$ cat src/rtl/serial_adder_pkg.sv
// Shared definitions for the bit-serial adder: FSM state encoding and the bit-counter sizing helper.
package serial_adder_pkg;

  typedef enum logic [1:0] {
    ST_IDLE  = 2'd0,
    ST_SHIFT = 2'd1,
    ST_DONE  = 2'd2
  } state_e;

  // Counter must index 0..width-1; a one-bit operand still needs a one-bit counter.
  function automatic int cnt_width(input int width);
    int w;
    w = $clog2(width);
    return (w < 1) ? 1 : w;
  endfunction

endpackage

$ cat src/rtl/full_add_bit.sv
// Single-bit full adder cell; purely combinational.
module full_add_bit (
  input  logic a_i,
  input  logic b_i,
  input  logic cin_i,
  output logic s_o,
  output logic cout_o
);

  assign s_o    = a_i ^ b_i ^ cin_i;
  assign cout_o = (a_i & b_i) | (cin_i & (a_i ^ b_i));

endmodule

$ cat src/rtl/serial_adder.sv
// Bit-serial unsigned adder: operands accepted on a valid/ready handshake, added LSB-first one bit per
// clock, result held on an output valid/ready handshake until consumed. No overlap between operations.
module serial_adder
  import serial_adder_pkg::*;
#(
  parameter int WIDTH = 8
) (
  input  logic             clk,
  input  logic             rst_n,
  input  logic             in_valid,
  output logic             in_ready,
  input  logic [WIDTH-1:0] in1,
  input  logic [WIDTH-1:0] in2,
  output logic             out_valid,
  input  logic             out_ready,
  output logic [WIDTH-1:0] sum,
  output logic             carry
);

  localparam int            CW   = cnt_width(WIDTH);
  localparam logic [CW-1:0] LAST = CW'(WIDTH - 1);

  state_e           state_q, state_d;
  logic [WIDTH-1:0] a_q, a_d, b_q, b_d, sum_q, sum_d;
  logic             cy_q, cy_d, carry_q, carry_d;
  logic [CW-1:0]    cnt_q, cnt_d;
  logic             fa_s, fa_cout;

  full_add_bit u_fa (
    .a_i   (a_q[0]),
    .b_i   (b_q[0]),
    .cin_i (cy_q),
    .s_o   (fa_s),
    .cout_o(fa_cout)
  );

  always_comb begin
    state_d   = state_q;
    a_d       = a_q;
    b_d       = b_q;
    sum_d     = sum_q;
    cy_d      = cy_q;
    carry_d   = carry_q;
    cnt_d     = cnt_q;
    in_ready  = 1'b0;
    out_valid = 1'b0;
    unique case (state_q)
      ST_IDLE: begin
        in_ready = 1'b1;
        if (in_valid) begin
          a_d     = in1;
          b_d     = in2;
          cy_d    = 1'b0;
          cnt_d   = '0;
          state_d = ST_SHIFT;
        end
      end
      ST_SHIFT: begin
        // Sum bits enter at the MSB so after WIDTH shifts bit 0 lands in sum[0].
        sum_d            = sum_q >> 1;
        sum_d[WIDTH-1]   = fa_s;
        carry_d          = fa_cout;
        a_d              = a_q >> 1;
        b_d              = b_q >> 1;
        cy_d             = fa_cout;
        cnt_d            = cnt_q + 1'b1;
        if (cnt_q == LAST) state_d = ST_DONE;
      end
      ST_DONE: begin
        out_valid = 1'b1;
        if (out_ready) state_d = ST_IDLE;
      end
      default: state_d = ST_IDLE;
    endcase
  end

  always_ff @(posedge clk or negedge rst_n) begin
    if (!rst_n) begin
      state_q <= ST_IDLE;
      a_q     <= '0;
      b_q     <= '0;
      sum_q   <= '0;
      cy_q    <= 1'b0;
      carry_q <= 1'b0;
      cnt_q   <= '0;
    end else begin
      state_q <= state_d;
      a_q     <= a_d;
      b_q     <= b_d;
      sum_q   <= sum_d;
      cy_q    <= cy_d;
      carry_q <= carry_d;
      cnt_q   <= cnt_d;
    end
  end

  assign sum   = sum_q;
  assign carry = carry_q;

endmodule
$ cat config.mk
export PLATFORM = ihp-sg13g2
export DESIGN_NAME = serial_adder
export DESIGN_NICKNAME = d
export VERILOG_FILES = /design/src/rtl/serial_adder_pkg.sv /design/src/rtl/full_add_bit.sv /design/src/rtl/serial_adder.sv
export SDC_FILE = /design/constraint.sdc
export NUM_CORES = 1
export LEC_CHECK = 0
export BUFFER_PORTS_ARGS = -buffer_cell sg13g2_buf_1
export CAP_MARGIN = 20
export CORE_MARGIN = 25
export CORE_UTILIZATION = 52
export DETAILED_ROUTE_END_ITERATION = 7
export GPL_TIMING_DRIVEN = 1
export PLACE_DENSITY_LB_ADDON = 0.12
export SYNTH_ARGS = -nofsm -noshare
export SYNTH_HDL_FRONTEND = slang
export SYNTH_SLANG_ARGS = --single-unit
$ cat constraint.sdc
create_clock -name clk -period 1.1 [get_ports clk]
set_input_delay 0.055 -clock clk [delete_from_list [all_inputs] [get_ports clk]]
set_output_delay 0.055 -clock clk [all_outputs]
set_load 0.01 [all_outputs]
==> results of run 1 <==
## placed cells by master, fill, tap and decap left out, drive strengths merged, types with 2 or more instances in the layout
cell type  instances
buf               57
dfrbpq            31
a22oi             30
o21ai             23
mux2               9
nor2b              5
nor2               4
inv                4
nand2              4
a21oi              3
or2                2
a21o               2
nand2b             2
## routing by layer
| layer | global-route usage, % | vias up | share of wire (%) |
|---|---|---|---|
| Metal1 | - | 623 | - |
| Metal2 | 12.23 | 489 | 53 |
| Metal3 | 7.510 | 27 | 45 |
| Metal4 | 0 | 0 | 1.9 |
| Metal5 | 0 | - | 0 |
## report_power, final
part,switching [mW],total (mW),internal [mW]
sequential,0.241,2.39,2.15
clock,0.250,0.551,0.301
combinational,0.459,0.918,0.460
total,0.950,3.86,2.91
## synthesized netlist by cell type, types with 2 or more instances
cell type | instances | area [um2]
sg13g2_a21o_1 | 2 | 25.40
sg13g2_a21oi_1 | 3 | 27.22
sg13g2_a22oi_1 | 30 | 325.5
sg13g2_buf_1 | 2 | 14.52
sg13g2_buf_2 | 3 | 27.22
sg13g2_buf_4 | 2 | 29.03
sg13g2_buf_8 | 2 | 47.17
sg13g2_dfrbpq_1 | 31 | 1519
sg13g2_inv_1 | 3 | 16.33
sg13g2_mux2_1 | 9 | 163.3
sg13g2_nand2_1 | 4 | 29.03
sg13g2_nor2_1 | 4 | 29.03
sg13g2_nor2b_1 | 3 | 27.22
sg13g2_nor2b_2 | 2 | 25.40
sg13g2_o21ai_1 | 23 | 208.7
sg13g2_or2_1 | 2 | 18.14
## registers in the layout, summed over array words and instances (netlist names)
register	flops
a_q	8
b_q	8
carry	1
cnt_q	3
cy_q	1
state_q	2
sum	8
## final timing paths
check	from	end	cells past startpoint
hold / removal	in2[0]	b_q[0]	3
max in group asynchronous	rst_n	cnt_q[1]	2
setup / recovery	state_q[0]	in_ready	4
min in group asynchronous	rst_n	b_q[2]	1
setup reg to reg	state_q[0]	a_q[3]	4
hold reg to reg	sum[7]	sum[7]	2
## critical path, cell delays in order, from the launching register on
cell and delay [ns]:
sg13g2_dfrbpq_1 0.23, sg13g2_buf_1 0.17, sg13g2_buf_2 0.16, sg13g2_nor2_1 0.06
sg13g2_buf_1 0.09
## what timing repair did
item                                    in CTS  in global routing
endpoints found under the setup margin       0                  1
hold endpoints to repair                     0                  0
gates resized for setup                      0                  1
## logic make-up (layout without fill, tap and decap cells)
kind of cell	Yosys count	after routing	synth area share, %
buf+inv	12	61	5.113
simple gates	21	21	7.393
compound gates	58	58	22.34
flops	31	31	57.83
xor+xnor	2	2	1.105
mux	9	9	6.218
## layout make-up
| cell class | count | area share (%) |
|---|---|---|
| flip-flops and latches | 31 | 50.64 |
| multi-input cells | 90 | 32.49 |
| repair buffers | 48 | 11.80 |
| clock buffers | 9 | 4.356 |
| inverters | 3 | 0.5445 |
| clock inverters | 1 | 0.1815 |
## through the flow
step / setup slack, ns / power, mW / std cells / cell area, um2
after floorplan: 0.3627 / 3.073 / 133 / 2627
after global placement: 0.2457 / 3.304 / 172 / 2861
after detailed placement: 0.2225 / 3.341 / 172 / 2861
after CTS: 0.05441 / 3.898 / 182 / 2997
after global routing: 0.02525 / 4.094 / 182 / 2999
final: 0.1204 / 3.862 / 182 / 2999
==> flow_summary_export.csv, run 1 <==
group,metric,value,unit
routing,route.layer.metal2.wl,2452,um
routing,ant_nets,0,
sta,fmaxAchievable,1.021,GHz
worst_setup_path,classification_of_the_worst_setup_path,"reg2out",
floorplanning,num_tap_cells,0,
yosys,number_of_distinct_library_cells_after_synthesis,24,
placement,place_congestion,0.5201,
power_and_ir_drop,leakage,129.4,nW
global_routing,grtUsageTotal,4.801,%
layout,antenna_cells,0,
routing,drt-initial-drc-count,83,
routing,drt_drc_violations_left,0,
clock_network,cts_tree,"done",
layout,layout.filler_cells,240,
yosys,synth-seq-area-share,57.83,%
routing,wl_per_cell,25.50,um
layout,multiInputGateArea,974.3,um2
worst_setup_path,timing.critical_path.arrival,0.92,ns
global_routing,grt_max_degree,9,
sta,fin_hold_ws,0.03877,ns
layout,num-nets-final,203,
power_and_ir_drop,vdd_ir_drop_max,7337,uV
clock_network,clock_pin_slew_reported_for_the_worst_setup_and_hold_paths_after_clock_tree_synthesis,0.04,ns
floorplanning,die-area,14660,um2
sta,setup_violators_final,0,
placement,post-dp-hpwl,3686,um
sta,worst_pin_slew,0.2270,ns
worst_setup_path,worst-path-max-fanout,8,
sta,fanout_violations,0,
outcome,outcome,"finished, final reports clean",
clock_network,clock_sinks,31,
global_routing,first_global_vias,1152,
clock_network,ctsRootBufferMaster,"sg13g2_buf_4",
run,cap_violations,0,
sta,rsz0062_at_grt,"no",
sta,layout_worst_path_cycle_share,89.06,%
clock_network,cts-htree-levels,3,
sta,max-slew-margin-rel,90.95,%
yosys,synth_area,2627,um2
layout,layout-drive-gt1-share,8.242,%
yosys,synth-main-ff-cell,"sg13g2_dfrbpq_1",
clock_network,ctsHoldBuffers,0,
routing,metal3_length,2101,um
sta,min_period,0.9796,ns
worst_setup_path,category_of_the_worst_setup_path_launch_point,"flip-flop",
routing,routed_via_density,6.258,
global_routing,antenna_found_initial,0,
yosys,ys.warnings.count,1,
worst_hold_path,hold_path.class,"in2reg",
worst_setup_path,crit_end_element,"primary output",
yosys,post_synth_inst_count,133,
sta,final_report_max_slew_violation_count,0,
worst_setup_path,critPathRequiredTime,1.04,ns
layout,layout.area.seq,1519,um2
sta,finalHoldViolCount,0,
clock_network,post_cts_setup_driven_buffer_insertion_count,0,
power_and_ir_drop,power-per-cell-area,1288,nW/um2
routing,first_pass_iteration_count_of_the_detailed_router,4,
floorplanning,chip_height,121.1,um
clock_network,clk-insertion-delay-late,0.22,ns
floorplanning,core.rowCount,18,
floorplanning,die_width,121.1,um
global_routing,grt.overflow.total,0,
yosys,synth.ff_latch_count,31,
global_routing,grt_pass1_wl,7387,um
worst_setup_path,reg2reg_setup_slack,0.19,ns
yosys,avgSynthCellArea,19.75,um2
sta,timing.clock.skew,0.003886,ns
layout,areaGrowthSynthToFinish,14.16,%
clock_network,cts-buffers-inserted,9,
yosys,synthesized_nets,153,
placement,port-buffer-count,30,
floorplanning,placeableCoreArea,4801,um2
routing,via_count,1139,
routing,route.final.wire_length,4641,um
floorplanning,floorplan.initialDensity,54.72,%
floorplanning,io_pins,31,
layout,post-route-util,62.47,%
routing,wl_metal4,87,um
sta,fin_tns_setup,0,ns
clock_network,clk_buf_depth,2,
(Power assumes the default switching activity.)
==> inputs of run 2 (changes only) <==
--- a/config.mk
+++ b/config.mk
@@ -7,8 +7,9 @@
 export LEC_CHECK = 0
 export BUFFER_PORTS_ARGS = -buffer_cell sg13g2_buf_1
 export CAP_MARGIN = 20
+export CORE_ASPECT_RATIO = 0.75
 export CORE_MARGIN = 25
-export CORE_UTILIZATION = 52
+export CORE_UTILIZATION = 49
 export DETAILED_ROUTE_END_ITERATION = 7
 export GPL_TIMING_DRIVEN = 1
 export PLACE_DENSITY_LB_ADDON = 0.12
==> constraint.sdc (replaced) <==
create_clock -name clk -period 0.9 [get_ports clk]
set_input_delay 0.045 -clock clk [delete_from_list [all_inputs] [get_ports clk]]
set_output_delay 0.045 -clock clk [all_outputs]
set_load 0.01 [all_outputs]
==> run 2 against run 1 <==
Clock power grew 25%. Final cell count is 2.2% higher. Largest cell class unchanged. Register-to-register slack worse by 0.12 ns. Critical endpoint unchanged. Utilization is 1.5 points lower. Critical path type unchanged.
==> flow_summary_export.csv, run 2 (same netlist as run 1, synthesis figures left out) <==
group,metric,value,unit
sta,final_report_max_slew_violation_count,0,
worst_setup_path,timing.critical_path.arrival,0.79,ns
worst_hold_path,hold_path.class,"in2reg",
global_routing,grt.overflow.total,0,
clock_network,cts-htree-levels,3,
power_and_ir_drop,vdd_ir_drop_max,15380,uV
floorplanning,io_pins,31,
global_routing,grt_pass1_wl,8330,um
placement,preCtsSetupSlack,0.04933,ns
layout,areaGrowthSynthToFinish,17.96,%
power_and_ir_drop,power-per-cell-area,1582,nW/um2
power_and_ir_drop,design_power_total,4.901,mW
routing,routed_via_density,6.667,
worst_setup_path,worst-path-max-fanout,8,
sta,timing.clock.skew,0.002664,ns
routing,wl_per_cell,28.06,um
sta,setup_violators_final,0,
global_routing,first_global_vias,1310,
sta,min_period,0.8314,ns
layout,post-route-util,61.00,%
placement,port-buffer-count,30,
routing,wl_metal4,206,um
routing,drt_drc_violations_left,0,
routing,route.layer.metal2.wl,2530,um
floorplanning,num_tap_cells,0,
routing,ant_nets,0,
clock_network,cts_tree,"done",
clock_network,clk-insertion-delay-late,0.22,ns
power_and_ir_drop,leakage,138.2,nW
routing,metal3_length,2482,um
sta,max-slew-margin-rel,92.60,%
layout,layout_commonest_cell,"sg13g2_buf_1",
layout,layout-drive-gt1-share,16.13,%
global_routing,grtUsageTotal,5.040,%
worst_setup_path,category_of_the_worst_setup_path_launch_point,"flip-flop",
clock_network,cts-buffers-inserted,9,
floorplanning,die_width,134.6,um
outcome,outcome,"finished, final reports clean",
layout,num-nets-final,207,
routing,drt-initial-drc-count,59,
clock_network,clock_sinks,31,
placement,place_congestion,0.4871,
run,cap_violations,0,
clock_network,clk_buf_depth,2,
clock_network,ctsRootBufferMaster,"sg13g2_buf_4",
sta,fmaxAchievable,1.203,GHz
placement,post-dp-hpwl,3952,um
global_routing,antenna_found_initial,0,
floorplanning,placeableCoreArea,5080,um2
sta,layout_worst_path_cycle_share,92.38,%
sta,finalHoldViolCount,0,
routing,via_count,1240,
clock_network,clock_pin_slew_reported_for_the_worst_setup_and_hold_paths_after_clock_tree_synthesis,0.04,ns
sta,fanout_violations,0,
worst_setup_path,crit_end_element,"primary output",
layout,layout.filler_cells,277,
sta,final.setup.worst_slack,0.06857,ns
routing,first_pass_iteration_count_of_the_detailed_router,4,
global_routing,grt_max_degree,9,
sta,worst_pin_slew,0.1856,ns
routing,route.final.wire_length,5219,um
layout,layout_common_cells,"38 x sg13g2_buf_1, 30 x sg13g2_a22oi_1, 29 x sg13g2_dfrbpq_1, 23 x sg13g2_o21ai_1, 11 x sg13g2_buf_4",
floorplanning,floorplan.initialDensity,51.71,%
layout,antenna_cells,0,
sta,fin_hold_ws,0.02745,ns
floorplanning,core.rowCount,16,
floorplanning,die-area,15260,um2
floorplanning,chip_height,113.4,um
routing,top_layer,"Metal4",
clock_network,ctsHoldBuffers,0,
worst_setup_path,critPathRequiredTime,0.85,ns
worst_setup_path,classification_of_the_worst_setup_path,"reg2out",
sta,fin_tns_setup,0,ns
[run 2: final cells by class]
cell class	instances	area [um2]	share of cell area [%]
Multi-Input combinational cell	90	981.6	31.67
Inverter	3	16.33	0.5269
Timing Repair Buffer	52	442.7	14.29
Sequential cell	31	1522	49.12
Clock buffer	9	130.6	4.215
Clock inverter	1	5.443	0.1756
[run 2: path summary, 6_finish.rpt]
check	from	end	slack [ns]	depth (start not counted)
worst min register to register	carry	carry	0.31	1
worst min-delay path	in2[6]	b_q[6]	0.03	3
worst max-delay path	state_q[0]	in_ready	0.07	4
worst max register to register	state_q[1]	a_q[2]	0.07	5
max in group asynchronous	rst_n	cnt_q[1]	0.55	2
min in group asynchronous	rst_n	sum[7]	0.14	1
[run 2: critical path, stage by stage, from the launching register on]
cell and delay (ns):
sg13g2_dfrbpq_2 0.23, sg13g2_buf_8 0.10, sg13g2_buf_4 0.11, sg13g2_nor2_2 0.04, sg13g2_buf_2 0.09
[run 2: per-stage QoR]
step,area (um2),std cells
2_1_floorplan,2627,133
3_3_place_gp,2907,174
3_5_place_dp,2907,174
4_1_cts,3070,184
5_1_grt,3099,186
6_report,3099,186
[run 2: report_power, final]
part / internal, mW / switching, mW / total, mW
clock network: 0.368 / 0.318 / 0.686
registers: 2.63 / 0.321 / 2.96
logic: 0.649 / 0.611 / 1.26
total: 3.65 / 1.25 / 4.90
[run 2: metal layers]
layer / track usage (%) / up-vias
Metal4: 0.2162 / 0
Metal1: - / 628
Metal3: 8.494 / 33
Metal5: 0 / -
Metal2: 11.86 / 579
[run 2: what timing repair did]
action                     4_1_cts  5_1_grt
gates resized for setup          6        6
hold endpoints to repair         0        0
setup endpoints to repair        2        3
setup buffers                    0        2
==> inputs of run 3 (changes only) <==
--- a/config.mk
+++ b/config.mk
@@ -9,7 +9,7 @@
 export CAP_MARGIN = 20
 export CORE_ASPECT_RATIO = 0.75
 export CORE_MARGIN = 25
-export CORE_UTILIZATION = 49
+export CORE_UTILIZATION = 25
 export DETAILED_ROUTE_END_ITERATION = 7
 export GPL_TIMING_DRIVEN = 1
 export PLACE_DENSITY_LB_ADDON = 0.12
==> run 3 against run 2 <==
Clock power rose by 3%. Combinational power barely moved. Final cell count rose by 1.6%. Maximum frequency rose by 0.64%. Via count fell by 2.1%. Largest cell class unchanged.
==> flow_summary_export.csv, run 3 (same netlist as run 1, synthesis figures left out) <==
group,metric,value,unit
worst_setup_path,worst-path-max-fanout,8,
clock_network,clk_buf_depth,2,
routing,route.layer.metal2.wl,3015,um
clock_network,clock_sinks,31,
sta,worst_pin_slew,0.2287,ns
sta,max-slew-margin-rel,90.88,%
sta,final.setup.worst_slack,0.07384,ns
global_routing,grtUsageTotal,3.496,%
worst_hold_path,hold_path.class,"in2reg",
floorplanning,io_pins,31,
sta,rsz0062_at_grt,"yes",
floorplanning,die-area,23370,um2
global_routing,grt_pass1_wl,8668,um
layout,layout_commonest_cell,"sg13g2_buf_1",
routing,metal3_length,2536,um
routing,routed_via_density,6.423,
worst_setup_path,classification_of_the_worst_setup_path,"reg2reg",
worst_setup_path,rr_worst_depth,5,
sta,min_period,0.8262,ns
sta,finalHoldViolCount,0,
worst_setup_path,endpoint_of_the_worst_register_to_register_path,"a_q[3]",
sta,layout_worst_path_cycle_share,91.80,%
worst_setup_path,critPathRequiredTime,1.00,ns
layout,layout_common_cells,"45 x sg13g2_buf_1, 30 x sg13g2_a22oi_1, 29 x sg13g2_dfrbpq_1, 23 x sg13g2_o21ai_1, 10 x sg13g2_buf_4",
layout,layout.area.seq,1522,um2
floorplanning,core.rowCount,23,
power_and_ir_drop,power-per-cell-area,1569,nW/um2
worst_setup_path,worst_setup_path_startpoint,"state_q[1]",
clock_network,clock_pin_slew_reported_for_the_worst_setup_and_hold_paths_after_clock_tree_synthesis,0.04,ns
routing,first_pass_iteration_count_of_the_detailed_router,4,
routing,route.final.wire_length,5584,um
outcome,outcome,"finished, final reports clean",
placement,post-dp-hpwl,4274,um
placement,port-buffer-count,30,
routing,drt_drc_violations_left,0,
worst_setup_path,category_of_the_worst_setup_path_launch_point,"flip-flop",
sta,setup_violators_final,0,
clock_network,cts_tree,"done",
worst_setup_path,timing.critical_path.arrival,0.92,ns
global_routing,grt.overflow.total,0,
worst_setup_path,worst_r2r_startpoint,"state_q[1]",
placement,place_congestion,0.4842,
layout,num-nets-final,210,
layout,layout-drive-gt1-share,12.70,%
routing,top_layer,"Metal4",
floorplanning,chip_height,138.8,um
worst_setup_path,crit_end_element,"flip-flop",
power_and_ir_drop,vdd_ir_drop_max,10840,uV
layout,multiInputGateArea,978.0,um2
worst_setup_path,reg2reg_setup_slack,0.07,ns
routing,wl_per_cell,29.54,um
floorplanning,num_tap_cells,0,
floorplanning,die_width,168.4,um
clock_network,clk-insertion-delay-late,0.23,ns
run,cap_violations,0,
sta,fmaxAchievable,1.210,GHz
sta,fanout_violations,0,
layout,antenna_cells,0,
routing,via_count,1214,
floorplanning,placeableCoreArea,10220,um2
power_and_ir_drop,leakage,452.4,nW
routing,drt-initial-drc-count,64,
clock_network,cts-htree-levels,3,
routing,ant_nets,0,
worst_setup_path,critPathCapture,"a_q[3]",
floorplanning,floorplan.initialDensity,25.70,%
global_routing,first_global_vias,1274,
layout,areaGrowthSynthToFinish,18.44,%
layout,layout.filler_cells,707,
clock_network,ctsRootBufferMaster,"sg13g2_buf_4",
global_routing,antenna_found_initial,0,
sta,final_report_max_slew_violation_count,0,
placement,preCtsSetupSlack,0.03036,ns
routing,wl_metal4,31,um
sta,timing.clock.skew,0.006063,ns
global_routing,grt_max_degree,9,
sta,fin_hold_ws,0.02390,ns
clock_network,cts-buffers-inserted,9,
[run 3: what timing repair did]
| item | in CTS | in global routing |
|---|---|---|
| cloned | 0 | 0 |
| hold buffers | 1 | 0 |
| setup endpoints to repair | 1 | 12 |
| resized for setup | 1 | 6 |
| hold endpoints to repair | 1 | 0 |
| setup buffers | 0 | 2 |
[run 3: worst max-delay path, stage by stage (launching register included)]
cell,delay (ns)
sg13g2_dfrbpq_2,0.21
sg13g2_buf_8,0.09
sg13g2_nor2b_2,0.10
sg13g2_buf_1,0.15
sg13g2_a22oi_1,0.08
sg13g2_o21ai_1,0.05
[run 3: layer usage]
metal / GRT usage [%] / vias to the layer above
Metal5: 0 / -
Metal4: 0 / 0
Metal2: 8.659 / 566
Metal1: - / 636
Metal3: 5.656 / 12
[run 3: worst min path at each step]
stage	startpoint	endpoint	slack, ns	cells past startpoint
final	in1[0]	a_q[0]	0.02	3
after global routing	in1[6]	a_q[6]	0.005	3
after CTS	in2[4]	b_q[4]	0.009	3
after detailed placement	out_ready	state_q[1]	0.23	3
after global placement	out_ready	state_q[1]	0.24	3
after floorplan	rst_n	a_q[0]	0.14	0
[run 3: layout make-up]
class                      instances  share of cell area (%)
inverter                           3                  0.5248
clock inverter                     1                  0.1749
timing repair buffer              55                   14.75
multi-input combinational         90                   31.43
sequential                        31                   48.92
clock buffer                       9                   4.198
[run 3: per-stage QoR]
stage	instances	TNS (ns)	util, %	cell area (um2)	total power [mW]
after global routing	189	-0.009519	30.43	3112	5.188
final	189	0	30.43	3112	4.882
after global placement	176	0	28.62	2927	4.156
after CTS	187	0	30.13	3081	4.888
after floorplan	133	0	-	2627	3.756
after detailed placement	176	0	28.62	2927	4.172
[run 3: report_power, final]
part           switching (mW)  internal [mW]  total [mW]
sequential              0.304           2.63        2.94
clock                   0.337          0.368       0.705
combinational           0.603          0.636        1.24
total                    1.24           3.64        4.88
